### src/rtl/key_event_arbiter.sv
// key_event_arbiter: turns 2-bit key decoder code onsets into single events,
// keeps one pending event per key, picks among pending keys round-robin and
// queues the winner into a show-ahead FIFO with a valid/ready consumer side.
module key_event_arbiter #(
    parameter int NUM_KEYS   = 4,
    parameter int ID_W       = 2,
    parameter int FIFO_DEPTH = 4
) (
    input  logic                          clk_100,
    input  logic                          rst,
    input  logic [2*NUM_KEYS-1:0]         key_code,
    output logic                          evt_valid,
    input  logic                          evt_ready,
    output logic [ID_W-1:0]               evt_id,
    output logic                          evt_long,
    output logic [$clog2(FIFO_DEPTH):0]   fifo_count,
    output logic                          overflow,
    input  logic                          ovf_clr,
    output logic [7:0]                    drop_cnt
);

    localparam int AW = $clog2(FIFO_DEPTH);
    localparam int CW = AW + 1;

    logic [2*NUM_KEYS-1:0] prev_q;
    logic [NUM_KEYS-1:0]   onset;
    logic [NUM_KEYS-1:0]   pend_q, pend_d;
    logic [NUM_KEYS-1:0]   kind_q, kind_d;
    logic [ID_W-1:0]       rr_q, rr_d;
    logic [ID_W:0]         mem_q [FIFO_DEPTH];
    logic [AW-1:0]         wptr_q, wptr_d, rptr_q, rptr_d;
    logic [CW-1:0]         count_q, count_d;
    logic                  ovf_q, ovf_d;
    logic [7:0]            drop_q, drop_d;

    logic                  grant_vld;
    logic [ID_W-1:0]       grant_idx;
    logic                  grant_kind;
    logic                  hi_found, lo_found;
    logic [ID_W-1:0]       hi_idx, lo_idx;
    logic                  hi_kind, lo_kind;
    logic [4:0]            ndrop;
    logic [8:0]            drop_sum;
    logic                  push, pop;

    // Previous code follows the input every cycle, including during reset,
    // so a code held across reset never looks like an onset.
    always_ff @(posedge clk_100) begin
        prev_q <= key_code;
    end

    // Onset: previous code idle (bit0 clear, so 10 counts as idle) and
    // current code active (01 or 11).
    always_comb begin
        onset = '0;
        for (int unsigned i = 0; i < NUM_KEYS; i++) begin
            onset[i] = ~prev_q[2*i] & key_code[2*i];
        end
    end

    // Round-robin search: first pending channel at or above rr_q, else the
    // first pending channel below it (wrap-around).
    always_comb begin
        hi_found = 1'b0;
        lo_found = 1'b0;
        hi_idx   = '0;
        lo_idx   = '0;
        hi_kind  = 1'b0;
        lo_kind  = 1'b0;
        for (int unsigned i = 0; i < NUM_KEYS; i++) begin
            if (!hi_found && pend_q[i] && (i >= 32'(rr_q))) begin
                hi_found = 1'b1;
                hi_idx   = ID_W'(i);
                hi_kind  = kind_q[i];
            end
            if (!lo_found && pend_q[i]) begin
                lo_found = 1'b1;
                lo_idx   = ID_W'(i);
                lo_kind  = kind_q[i];
            end
        end
        grant_vld  = (hi_found || lo_found) && (count_q < CW'(FIFO_DEPTH));
        grant_idx  = hi_found ? hi_idx : lo_idx;
        grant_kind = hi_found ? hi_kind : lo_kind;
        rr_d       = rr_q;
        if (grant_vld) begin
            rr_d = (grant_idx == ID_W'(NUM_KEYS - 1)) ? '0 : grant_idx + ID_W'(1);
        end
    end

    // Pending store and drop accounting; a new onset wins over the grant clear,
    // and re-arming the channel being granted this cycle is not a drop.
    always_comb begin
        pend_d = pend_q;
        kind_d = kind_q;
        ndrop  = '0;
        for (int unsigned i = 0; i < NUM_KEYS; i++) begin
            if (grant_vld && (grant_idx == ID_W'(i))) begin
                pend_d[i] = 1'b0;
            end
            if (onset[i]) begin
                pend_d[i] = 1'b1;
                kind_d[i] = key_code[2*i+1];
                if (pend_q[i] && !(grant_vld && (grant_idx == ID_W'(i)))) begin
                    ndrop = ndrop + 5'd1;
                end
            end
        end
        drop_sum = {1'b0, drop_q} + {4'b0, ndrop};
        drop_d   = (drop_sum > 9'd255) ? 8'hFF : drop_sum[7:0];
        ovf_d    = (ndrop != '0) ? 1'b1 : (ovf_clr ? 1'b0 : ovf_q);
    end

    // FIFO pointer and occupancy update.
    always_comb begin
        push    = grant_vld;
        pop     = (count_q != '0) && evt_ready;
        wptr_d  = push ? wptr_q + AW'(1) : wptr_q;
        rptr_d  = pop ? rptr_q + AW'(1) : rptr_q;
        count_d = count_q;
        if (push && !pop) begin
            count_d = count_q + CW'(1);
        end else if (pop && !push) begin
            count_d = count_q - CW'(1);
        end
    end

    // State registers; reset discards pending and queued events.
    always_ff @(posedge clk_100) begin
        if (rst) begin
            pend_q  <= '0;
            kind_q  <= '0;
            rr_q    <= '0;
            wptr_q  <= '0;
            rptr_q  <= '0;
            count_q <= '0;
            ovf_q   <= 1'b0;
            drop_q  <= '0;
        end else begin
            pend_q  <= pend_d;
            kind_q  <= kind_d;
            rr_q    <= rr_d;
            wptr_q  <= wptr_d;
            rptr_q  <= rptr_d;
            count_q <= count_d;
            ovf_q   <= ovf_d;
            drop_q  <= drop_d;
        end
    end

    // FIFO storage; contents are only observable through count_q.
    always_ff @(posedge clk_100) begin
        if (!rst && push) begin
            mem_q[wptr_q] <= {grant_idx, grant_kind};
        end
    end

    // Show-ahead head; zeros when empty.
    always_comb begin
        evt_valid = (count_q != '0);
        evt_id    = evt_valid ? mem_q[rptr_q][ID_W:1] : '0;
        evt_long  = evt_valid ? mem_q[rptr_q][0] : 1'b0;
    end

    assign fifo_count = count_q;
    assign overflow   = ovf_q;
    assign drop_cnt   = drop_q;

endmodule
### config.mk
export PLATFORM = asap7
export DESIGN_NAME = key_event_arbiter
export DESIGN_NICKNAME = d
export VERILOG_FILES = /design/src/rtl/key_event_arbiter.sv
export SDC_FILE = /design/constraint.sdc
export NUM_CORES = 1
export LEC_CHECK = 0
export ABC_CLOCK_PERIOD_IN_PS = 620
export BUFFER_PORTS_ARGS = -buffer_cell BUFx4_ASAP7_75t_R
export CAP_MARGIN = 25
export CELL_PAD_IN_SITES_DETAIL_PLACEMENT = 1
export CELL_PAD_IN_SITES_GLOBAL_PLACEMENT = 1
export CORE_AREA = 1 1 11.4 10.6
export CORNER = TC
export DETAILED_ROUTE_END_ITERATION = 7
export DIE_AREA = 0 0 12.4 11.6
export GPL_TIMING_DRIVEN = 0
export HOLD_SLACK_MARGIN = 15.0
export PLACE_DENSITY_LB_ADDON = 0.1
export SLEW_MARGIN = 10
export SYNTH_ARGS = -nofsm -noshare
export SYNTH_HDL_FRONTEND = slang
export SYNTH_SLANG_ARGS = --single-unit
### constraint.sdc
# times in ps, capacitances in fF
create_clock -name clk_100 -period 620 [get_ports clk_100]
set_input_delay 62 -clock clk_100 [delete_from_list [all_inputs] [get_ports clk_100]]
set_output_delay 62 -clock clk_100 [all_outputs]
set_load 5 [all_outputs]
Word level (Yosys, flattened, before mapping)
Memories as Yosys holds them, arrays and structs flattened. A register that Yosys moved wholly into a read port is not among the register bits.
Index checks and enable logic that the tools add are counted.
- RAM bits: 12
- word-level logic and storage cells: 138
- input bits: 12
- bits in registers: 33
- output and inout bits: 16
- memories kept: 1
- equal/unequal tests: 3
- bitwise logic cells: 8
- add/sub/neg operators: 9
- mux-type cells: 52
- reductions and logical operators: 45
- magnitude comparators: 5
- memory list (memory ; words ; bits a word ; read ports ; clocked after memory_dff ; wr ports ; RTL line ; text):
    mem_q ; 4 ; 3 ; 1 ; 1 ; 1 ; 30 ; logic [ID_W:0] mem_q [FIFO_DEPTH];
- operators by type and width (cell ; count):
    two-way mux 1 bit ; 34
    two-way mux 5 bit ; 6
    logical AND 1 bit ; 22
    two-way mux 2 bit ; 9
    adder 5 x 1 -> 5 bit, second input constant ; 3
    zero test 1 bit ; 13
    nonzero test 2 bit ; 6
    adder 8 x 5 -> 9 bit ; 1
    greater-than comparator 9 x 8 -> 1 bit, second input constant ; 1
    two-way mux 8 bit ; 1
    adder 2 x 1 -> 2 bit, second input constant ; 3
    two-way mux 3 bit ; 2
    nonzero test 5 bit ; 1
    AND 1 bit ; 4
    equality test 2 bit, second input constant ; 2
    greater-or-equal comparator 1 x 2 -> 1 bit, first input constant ; 2
    inverter 1 bit ; 4
    adder 3 x 1 -> 3 bit, second input constant ; 1
    < comparator 3 bit, second input constant ; 1
    nonzero test 3 bit ; 1
    subtractor 3 x 1 -> 3 bit, second input constant ; 1
    equality test 2 x 1 -> 1 bit, second input constant ; 1
    greater-or-equal comparator 2 bit, first input constant ; 1
    zero test 2 bit ; 1
    logical OR 1 bit ; 1

Depth between registers and ports, before layout
Gate-level depths: netlist of the first run.
- depth after elaboration: 33
- mapped depth: 16
- mapped depth without buffers: 15

Least setup slack after synthesis of the first run
OpenSTA, ideal clock, no wires.
- kind: reg-to-reg
- from: reg rr_q[1]
- to: reg drop_q[6], in the netlist drop_cnt[6]
- period minus slack after synthesis: 547.1 ps
- data arrival time: 525.5 ps
- setup time: 21.6 ps
- buffers on the path: 1
- setup slack: 72.9 ps
- cell stages (with the launch flop): 14
- required time: 598.4 ps
- cells stage by stage: DFFHQNx1 BUFx8 AND4x1 AO21x1 AOI21x1 OR2x2 FAx1 AND3x1 XNOR2x2 FAx1 INVx1 OA211x2 OR4x1 AOI21x1
- cells in the longest elaborated chain, start to end: 33
- elaborated cells on any way between the ends: 52
- those cells by class: add/sub: 4; order compare: 4; eq/ne: 3; mux: 17; reduce/logical: 24
- RTL lines (item ; RTL line ; text):
    start: declaration ; 29 ; logic [ID_W-1:0] rr_q, rr_d;
    start signal: assignment ; 142 ; rr_q <= rr_d;
    greater-or-equal comparator 1 x 2 -> 1 bit ; 71 ; if (!hi_found && pend_q[i] && (i >= 32'(rr_q))) begin
    logical AND 1 bit ; 71 ;
    two-way mux 1 bit ; 71 ;
    zero test 1 bit ; 71 ;
    logical AND 1 bit (2 in a row) ; 71 ;
    two-way mux 1 bit ; 71 ;
    zero test 1 bit ; 71 ;
    logical AND 1 bit (2 in a row) ; 71 ;
    [15 not listed] ; n/a ;
    two-way mux 5 bit ; 104 ; if (pend_q[i] && !(grant_vld && (grant_idx == ID_W'(i)))) begin
    two-way mux 5 bit ; 101 ; if (onset[i]) begin
    adder 5 x 1 -> 5 bit ; 105 ; ndrop = ndrop + 5'd1;
    two-way mux 5 bit ; 104 ;
    two-way mux 5 bit (*) ; 101 ;
    adder 8 x 5 -> 9 bit (*) ; 109 ; drop_sum = {1'b0, drop_q} + {4'b0, ndrop};
    greater-than comparator 9 x 8 -> 1 bit ; 110 ; drop_d = (drop_sum > 9'd255) ? 8'hFF : drop_sum[7:0];
    two-way mux 8 bit (*) ; 110 ;
    end signal: assignment ; 147 ; drop_q <= drop_d;
    end: declaration ; 34 ; logic [7:0] drop_q, drop_d;
Mark *: on every way between the ends. The rest lies on a longest branch, timed or not.
A chain may end at the register's enable or synchronous reset.

Final worst setup path of the first run
- from: reg rr_q[0]
- to: reg drop_q[6], in the netlist drop_cnt[6]
Same word-level chain as after synthesis.

==> impl_metrics.tcl, run 1 <==
set metrics [dict create \
    postSynthAreaPerCell_sq_um 0.1274 \
    rsz0062_at_grt "no" \
    numCtsBuffers 5 \
    p_leak_nw 37.43 \
    synthTopCellsByArea "DFFHQNx1 36%, NAND2x1 7.1%, OA211x2 5.9%" \
    seqPwrFrac_pct 40.3 \
    power_density_mw_per_mm2 7978 \
    crit_path_top_delay_cell "FAx1" \
    crit_fanout 10 \
    crit_path_end_kind "flip-flop" \
    instances_no_fill 391 \
    vias_per_cell 6.281 \
    hp-class "in -> reg" \
    num_antenna_cells 0 \
    slew-limit-headroom_pct 70.26 \
    die_w_um 12.40 \
    fp.dieH_um 11.60 \
    hpwl_um 522.8 \
    cts_buffer_depth 2 \
    layout_common_cells "44 x DFFHQNx1, 36 x INVx1, 29 x NAND2x1" \
    min-delay-start "rst" \
    holdPathStages 2 \
    final_core_util_pct 42.71 \
    holdWs_ps 24.59 \
    place.gp.congestion 0.5098 \
    avgRoutedWirePerCell_um 1.737 \
    dpl.cell_count 377 \
    synth_top_cell_area_share_pct 35.85 \
    ys_types 36 \
    start_util_pct 36.53 \
    layout_min_cycle_time_ps 553.6 \
    grt_usage_pct 5.878 \
    cts_resized 0 \
    p_sw_share_pct 34.58 \
    wl_um 679 \
    pwr-share-comb_pct 44.0 \
    critical_path_arrival_ps 594 \
    syn_inst 281 \
    cts.htree.levels 2 \
    hold_path_end "overflow$_SDFFE_PP0P_" \
    firstDrtPassIters 3 \
    grt_max_degree 14 \
    area_growth_pct 16.90 \
    drive_gt1_share_pct 37.38 \
    dp_worst_setup_slack_ps 28.44 \
    rows 35 \
    num_vias 2456 \
    setup_ws_ps 66.41 \
    p_switching_mw 0.1154 \
    synth_flop_cell "DFFHQNx1" \
    num-nets-final 335 \
    ys_warn_count 1 \
    maxSlewViolCount 0 \
    cts_tree "done" \
    slowest_delay_ps 64 \
    syn_nets 296 \
    clock_power_share_pct 15.7 \
    synth_area_leader_cell "DFFHQNx1" \
    pin_count 28 \
    root_buffer "BUFx2" \
    cts.reportedPaths.clkPinSlew_ps 41 \
    synth_seq_cells 44 \
    design.core.area_sq_um 97.98 \
    worstSetupStartpointType "flip-flop" \
    clk_latency_ps 56 \
    tns_ps 0 \
    rrSetupSlack_ps 66 \
    period_share_pct 89.29 \
    critical_path.reg2reg.startpoint "rr_q[0]$_SDFFE_PP0P_" \
    worstReg2RegEnd "drop_cnt[6]$_SDFF_PP0_" \
    finClkSkew_ps 5.471 \
    syn_area_sq_um 35.79 \
    ant_nets 0 \
    drc 0 \
    fmax_mhz 1806 \
    vdd_ir_drop_max_v 0.003062 \
    tightestPinTransition_ps 95.16 \
    cp.required_ps 660 \
    drtIter0Drc 43 \
    synthArstFlopShare_pct 0 \
    gr-total-overflow 0 \
    r2r_cells 15 \
    numClockSinks 44 \
    path_class "reg -> reg" \
    synth_seq_area_share_pct 35.85 \
    finalHoldViolCount 0 \
    drv_cap 0 \
    crit_path_cell_trace "BUFx8, INVx1, OA21x2, AOI22x1, AOI21x1, OR2x2, FAx1, BUFx3, AND3x1, XNOR2x2, FAx1, INVx1, OA211x2, OR4x1, AOI21x1" \
    setup_viol 0 \
    status "finished, final reports clean" \
    grt_pass1_wl_um 1110 \
    fp.dieArea_sq_um 143.8 \
    fillCellCount 637 \
    layout_commonest_cell "DFFHQNx1" \
    grt_pass1_vias 2419 \
    intPower_mw 0.2184 \
    portBuffers 26 \
]
critical path: cells and delay by family (launching register included):
kind | cells | cell delay, ps
AOI/OAI and AO/OA | 5 | 126
buffers and inverters | 4 | 111
adders and majority gates | 2 | 109
and+or+nand+nor | 3 | 92
DFF | 1 | 57
xor gates and xnor gates | 1 | 39
stage by stage:
step	instance area [sq um]	power, mW
final	41.84	0.3338
after floorplan	35.79	0.2581
after global placement	40.49	0.2845
after global routing	41.84	0.3463
after detailed placement	40.49	0.2858
after CTS	41.67	0.3361
final cells by class:
class / count / area [sq um] / area share (%)
well taps: 70 / 2.041 / 4.878
flip-flops and latches: 44 / 12.83 / 30.66
plain buffers: 11 / 1.225 / 2.927
inverters: 38 / 1.720 / 4.111
multi-input cells: 188 / 20.02 / 47.84
repair buffers: 32 / 3.120 / 7.456
clock buffers: 8 / 0.8894 / 2.125
worst max-delay path by stage:
stage | start | endpoint | cells past startpoint
3_5_place_dp | pend_q[0]$_SDFFE_PP0P_ | drop_cnt[6]$_SDFF_PP0_ | 14
6_report | rr_q[0]$_SDFFE_PP0P_ | drop_cnt[6]$_SDFF_PP0_ | 15
3_3_place_gp | rr_q[0]$_SDFFE_PP0P_ | drop_cnt[6]$_SDFF_PP0_ | 14
4_1_cts | pend_q[0]$_SDFFE_PP0P_ | drop_cnt[6]$_SDFF_PP0_ | 14
2_1_floorplan | rr_q[1]$_SDFFE_PP0P_ | drop_cnt[6]$_SDFF_PP0_ | 13
5_1_grt | rr_q[0]$_SDFFE_PP0P_ | drop_cnt[6]$_SDFF_PP0_ | 15
kinds of logic (layout without fill, tap and decap cells):
family	count (synthesis)	in the layout	share of synthesized area (%)
and+or+nand+nor	94	94	24.03
AOI/OAI and AO/OA	82	82	26.15
buffers and inverters	49	89	8.228
DFF	44	44	35.85
xor gates and xnor gates	9	9	4.033
adders and majority gates	3	3	1.711
power by group through the flow:
stage	clock (mW)	sequential [mW]	combinational (mW)
3_3_place_gp	0	0.139	0.145
2_1_floorplan	0	0.137	0.122
4_1_cts	0.0536	0.135	0.148
5_1_grt	0.0554	0.136	0.155
6_report	0.0524	0.135	0.147
3_5_place_dp	0	0.139	0.147
cells in the mapped netlist, types with 3 or more instances:
cell / number
NAND2x1: 29
DFFHQNx1: 44
OR3x1: 10
BUFx2: 6
OAI21x1: 3
XNOR2x2: 7
BUFx6f: 3
INVx1: 36
FAx1: 3
AOI221x1: 4
AND3x1: 8
AOI21x1: 8
AND2x2: 8
OA21x2: 17
OA211x2: 18
OR4x1: 8
OR4x2: 3
AND4x1: 4
NOR2x1: 16
OR2x2: 5
AO21x1: 23
sequential cells by signal (all words and copies together), names as in the netlist, named ones only:
name	count
drop_cnt	8
fifo_count	3
kind_q	4
mem_q	12
overflow	1
pend_q	4
prev_q	4
rptr_q	2
rr_q	2
wptr_q	2
routing by layer:
layer | GRT usage [%] | wire, um | up-vias
M4 | 2.189 | 37 | 11
M5 | 1.202 | 8 | 0
M6 | 0 | 0 | 0
M3 | 11.21 | 322 | 63
M2 | 14.11 | 310 | 1346
M7 | 0 | 0 | -
M1 | - | - | 1036
repair_timing:
item | CTS | global route
endpoints found under the hold margin | 4 | 0
hold buffers | 4 | 0
setup buffers | 0 | 2
endpoints found under the setup margin | 0 | 1
Note: power is estimated with default switching activity, not from simulation.
==> run 2, diff against run 1 <==
--- a/config.mk
+++ b/config.mk
@@ -16,7 +16,7 @@
 export DIE_AREA = 0 0 12.4 11.6
 export GPL_TIMING_DRIVEN = 0
 export HOLD_SLACK_MARGIN = 15.0
-export PLACE_DENSITY_LB_ADDON = 0.1
+export PLACE_DENSITY = 0.69
 export SLEW_MARGIN = 10
 export SYNTH_ARGS = -nofsm -noshare
 export SYNTH_HDL_FRONTEND = slang
==> run 2 against run 1 <==
Compared with the run above: non-clock buffer count increased by 1; clock skew increased by 0.40 ps; critical path depth increased by 2; via count increased by 3.3%; design area decreased by 0.45%; register-to-register slack improved by 2 ps; die area unchanged.
==> impl_metrics.tcl, run 2 (synthesized netlist as in run 1, its figures left out) <==
set metrics [dict create \
    finalHoldViolCount 0 \
    critical_path_arrival_ps 593 \
    layout_min_cycle_time_ps 551.3 \
    firstDrtPassIters 3 \
    grt_pass1_wl_um 1138 \
    layout_commonest_cell "DFFHQNx1" \
    crit_path_end_kind "flip-flop" \
    vdd_ir_drop_max_v 0.003057 \
    fp.dieArea_sq_um 143.8 \
    highest_layer "M5" \
    ant_nets 0 \
    gr-total-overflow 0 \
    wl_m2_um 300 \
    design.core.area_sq_um 97.98 \
    start_util_pct 36.53 \
    grt_pass1_vias 2482 \
    slew-limit-headroom_pct 71.15 \
    num_vias 2538 \
    status "finished, final reports clean" \
    dpl-instance-area_sq_um 40.49 \
    maxSlewViolCount 0 \
    die_w_um 12.40 \
    r2r_cells 17 \
    holdWs_ps 23.12 \
    worstSetupStartpointType "flip-flop" \
    cts_buffer_depth 2 \
    largest-register "mem_q" \
    drv_cap 0 \
    grt_usage_pct 6.107 \
    m3_length_um 325 \
    wl_m4_um 47 \
    root_buffer "BUFx2" \
    tns_ps 0 \
    tightestPinTransition_ps 92.31 \
    cts.htree.levels 2 \
    drive_gt1_share_pct 37.58 \
    finClkSkew_ps 5.873 \
    wl_um 689 \
    numClockSinks 44 \
    path_class "reg -> reg" \
    drtIter0Drc 50 \
    num-nets-final 336 \
    setup_viol 0 \
    crit_fanout 9 \
    cts_resized 0 \
    cts.reportedPaths.clkPinSlew_ps 43 \
    power_mw 0.3227 \
    drc 0 \
    p_leak_nw 37.11 \
    fp.dieH_um 11.60 \
    hpwl_um 532.5 \
    cp.required_ps 662 \
    layout_common_cells "44 x DFFHQNx1, 36 x INVx1, 29 x NAND2x1" \
    rows 35 \
    period_share_pct 88.92 \
    avgRoutedWirePerCell_um 1.758 \
    grt_max_degree 14 \
    final_core_util_pct 42.51 \
    fillCellCount 632 \
    pin_count 28 \
    design_area_sq_um 41.66 \
    portBuffers 26 \
    clk_latency_ps 58 \
    fmax_mhz 1814 \
    area_growth_pct 16.37 \
    holdPathStages 2 \
    numCtsBuffers 5 \
    place.gp.congestion 0.5302 \
    vias_per_cell 6.474 \
    hp-class "in -> reg" \
    rsz0062_at_grt "no" \
    cts_tree "done" \
    num_antenna_cells 0 \
    largest_reg_flops 12 \
    power_density_mw_per_mm2 7748 \
]
==> run 2: changes by cell type in the layout (fill, tap and decap cells not counted) <==
cell	before	now
BUFx10	2	0
BUFx3	2	3
BUFx2	15	17
INVx5	0	1
BUFx4f	1	0
==> run 2: final cells by class <==
cell class / instances / area, sq um / share of cell area, %
Multi-Input combinational cell: 188 / 20.02 / 48.06
Sequential cell: 44 / 12.83 / 30.80
Timing Repair Buffer: 33 / 3.208 / 7.700
Tap cell: 70 / 2.041 / 4.900
Inverter: 38 / 1.720 / 4.130
Buffer: 11 / 1.225 / 2.940
Clock buffer: 7 / 0.5103 / 1.225
Clock inverter: 1 / 0.1021 / 0.2450
==> run 2: path summary, 6_finish.rpt <==
path / start / endpoint / slack, ps
worst min register to register: drop_cnt[7]$_SDFF_PP0_ / drop_cnt[7]$_SDFF_PP0_ / 62
worst max register to register: pend_q[0]$_SDFFE_PP0P_ / drop_cnt[6]$_SDFF_PP0_ / 69
worst min-delay path: key_code[0] / prev_q[0]$_DFF_P_ / 23
worst max-delay path: pend_q[0]$_SDFFE_PP0P_ / drop_cnt[6]$_SDFF_PP0_ / 69
==> run 2: layer usage <==
metal,vias up,global-route usage [%]
M7,-,0
M6,0,0
M5,0,1.717
M4,21,2.413
M3,96,11.91
M2,1383,13.82
M1,1038,-
==> run 2: stage by stage <==
stage | instances | setup WS, ps
final | 392 | 68.68
after global routing | 392 | 44.45
after CTS | 389 | 14.09
after detailed placement | 377 | 22.43
after global placement | 377 | 30.19
after floorplan | 281 | 72.88
==> run 2: power breakdown <==
group          switching [mW]  total [mW]  internal, mW
sequential             0.0155       0.134         0.119
combinational          0.0723       0.147        0.0750
clock                  0.0286      0.0410        0.0124
==> run 2: critical path, cell delays in order (launching register included) <==
cell and delay [ps]:
DFFHQNx1 62, BUFx6f 25, NOR2x1 15, OR3x1 34, AOI22x1 31, AOI21x1 22
OR2x2 30, FAx1 73, BUFx3 29, XNOR2x2 32, OR2x2 21, FAx1 31
INVx1 26, OR3x1 20, INVx1 7, AO21x1 21, OR4x1 40, AOI21x1 13
==> run 2: repair_timing <==
item / in CTS / in global routing
endpoints found under the hold margin: 4 / 0
setup buffers: 0 / 3
hold buffers: 4 / 0
endpoints found under the setup margin: 0 / 1
==> run 3, diff against run 2 <==
--- a/config.mk
+++ b/config.mk
@@ -5,7 +5,7 @@
 export SDC_FILE = /design/constraint.sdc
 export NUM_CORES = 1
 export LEC_CHECK = 0
-export ABC_CLOCK_PERIOD_IN_PS = 620
+export ABC_CLOCK_PERIOD_IN_PS = 518
 export BUFFER_PORTS_ARGS = -buffer_cell BUFx4_ASAP7_75t_R
 export CAP_MARGIN = 25
 export CELL_PAD_IN_SITES_DETAIL_PLACEMENT = 1
==> constraint.sdc (replaced) <==
# times in ps, capacitances in fF
create_clock -name clk_100 -period 518 [get_ports clk_100]
set_input_delay 51.8 -clock clk_100 [delete_from_list [all_inputs] [get_ports clk_100]]
set_output_delay 51.8 -clock clk_100 [all_outputs]
set_load 5 [all_outputs]
==> run 3 against run 2 <==
Compared with the run above: critical path depth decreased by 3; sequential cell count unchanged; critical path type unchanged; die area unchanged; highest routed layer unchanged; core utilization increased by 1.5 points.
==> impl_metrics.tcl, run 3 (synthesized netlist as in run 1, its figures left out) <==
set metrics [dict create \
    portBuffers 26 \
    hold_path_end "overflow$_SDFFE_PP0P_" \
    ant_nets 0 \
    dpl-instance-area_sq_um 40.49 \
    numClockSinks 44 \
    power_mw 0.4123 \
    fp.dieArea_sq_um 143.8 \
    setup_viol 0 \
    largest_reg_flops 12 \
    layout_commonest_cell "DFFHQNx1" \
    root_buffer "BUFx2" \
    drc 0 \
    r2r_cells 14 \
    die_w_um 12.40 \
    status "finished, final reports clean" \
    min-delay-start "ovf_clr" \
    p_leak_nw 39.52 \
    cts.htree.levels 2 \
    largest-register "mem_q" \
    slowest_delay_ps 80 \
    start_util_pct 36.53 \
    cpLargestDelayFamily "simple AND/OR/NAND/NOR gates" \
    hpwl_um 529.7 \
    holdPathStages 3 \
    cts_buffer_depth 2 \
    critical_path_arrival_ps 542 \
    tns_ps 0 \
    rows 35 \
    crit_path_end_kind "flip-flop" \
    num_antenna_cells 0 \
    tightestPinTransition_ps 65.00 \
    power_density_mw_per_mm2 9571 \
    maxSlewViolCount 0 \
    drive_gt1_share_pct 40.24 \
    cp.required_ps 559 \
    drv_cap 0 \
    fillCellCount 634 \
    fmax_mhz 1997 \
    cp_num_buf_inv 3 \
    avgRoutedWirePerCell_um 1.747 \
    rsz0062_at_grt "no" \
    place.gp.congestion 0.5303 \
    area_growth_pct 20.37 \
    critical_path.reg2reg.startpoint "rr_q[1]$_SDFFE_PP0P_" \
    design_area_sq_um 43.08 \
    holdWs_ps 27.37 \
    worstReg2RegEnd "drop_cnt[6]$_SDFF_PP0_" \
    finalHoldViolCount 0 \
    firstDrtPassIters 2 \
    wl_um 704 \
    num_vias 2571 \
    instances_no_fill 403 \
    crit_path_top_delay_cell "DFFHQNx2" \
    slew-limit-headroom_pct 79.69 \
    numCtsBuffers 5 \
    grt_pass1_wl_um 1138 \
    rrSetupSlack_ps 17 \
    grt_usage_pct 6.156 \
    num-nets-final 348 \
    layout_min_cycle_time_ps 500.8 \
    grt_pass1_vias 2481 \
    crit_fanout 8 \
    crit_path_cell_trace "BUFx10, AND4x1, AO21x1, AOI21x1, OR2x2, FAx1, BUFx3, AND3x1, XNOR2x2, FAx1, INVx1, OA211x2, OR4x1, AOI21x1" \
    finClkSkew_ps 5.540 \
    gr-total-overflow 0 \
    path_class "reg -> reg" \
    design.core.area_sq_um 97.98 \
    worstSetupStartpointType "flip-flop" \
    fp.dieH_um 11.60 \
    period_share_pct 96.69 \
    layout_common_cells "43 x DFFHQNx1, 35 x INVx1, 29 x NAND2x1" \
    dpl.cell_count 377 \
    hp-class "in -> reg" \
    drtIter0Drc 82 \
    cts.reportedPaths.clkPinSlew_ps 40 \
    cts_tree "done" \
    clk_latency_ps 57 \
    vdd_ir_drop_max_v 0.003775 \
    grt_max_degree 14 \
    vias_per_cell 6.380 \
    pin_count 28 \
]
-- run 3: how the worst max path moves through the flow --
| stage | startpoint | end | slack, ps | cells after the start |
|---|---|---|---|---|
| after floorplan | rr_q[1]$_SDFFE_PP0P_ | drop_cnt[6]$_SDFF_PP0_ | -21 | 15 |
| after global placement | rr_q[0]$_SDFFE_PP0P_ | drop_cnt[6]$_SDFF_PP0_ | -67 | 16 |
| after detailed placement | rr_q[0]$_SDFFE_PP0P_ | drop_cnt[6]$_SDFF_PP0_ | -69 | 16 |
| after CTS | rr_q[0]$_SDFFE_PP0P_ | drop_cnt[6]$_SDFF_PP0_ | 8 | 17 |
| after global routing | rr_q[1]$_SDFFE_PP0P_ | drop_cnt[6]$_SDFF_PP0_ | 0.4 | 14 |
| final | rr_q[1]$_SDFFE_PP0P_ | drop_cnt[6]$_SDFF_PP0_ | 17 | 14 |
-- run 3: power breakdown --
part | switching (mW) | internal, mW | leakage, nW | total (mW)
logic | 0.0878 | 0.0932 | 28.2 | 0.181
clock network | 0.0334 | 0.0370 | 1.36 | 0.0704
registers | 0.0184 | 0.142 | 9.98 | 0.161
-- run 3: per-layer routing --
| metal | up-vias | wire (um) | global-route usage, % |
|---|---|---|---|
| M1 | 1061 | - | - |
| M2 | 1397 | 308 | 14.16 |
| M3 | 92 | 335 | 12.04 |
| M4 | 21 | 47 | 2.497 |
| M5 | 0 | 13 | 1.373 |
| M6 | 0 | 0 | 0 |
| M7 | - | 0 | 0 |
-- run 3: layout make-up --
class	count	area, sq um	area share [%]
Buffer	11	1.254	2.910
Clock buffer	7	1.006	2.335
Inverter	38	1.735	4.027
Multi-Input combinational cell	188	20.02	46.46
Sequential cell	44	12.85	29.81
Tap cell	70	2.041	4.738
Timing Repair Buffer	45	4.184	9.712
-- run 3: worst min-delay path, cell delays in order --
cell and delay, ps:
BUFx4 19, OA211x2 24, NOR2x1 9
-- run 3: what timing repair did --
action                     in CTS  in global routing
pin swaps                       3                  3
setup buffers                   4                  6
setup endpoints to repair       6                  1
gates cloned                    0                  0
resized for setup               0                  3
hold buffers                    9                  0
hold endpoints to repair        5                  0
-- run 3: per-stage QoR --
stage | setup WS, ps | utilization [%]
floorplan | -21.03 | -
global placement | -66.83 | 41.32
detailed placement | -68.75 | 41.32
CTS | 8.012 | 43.38
global route | 0.3507 | 43.97
finish | 17.16 | 43.97
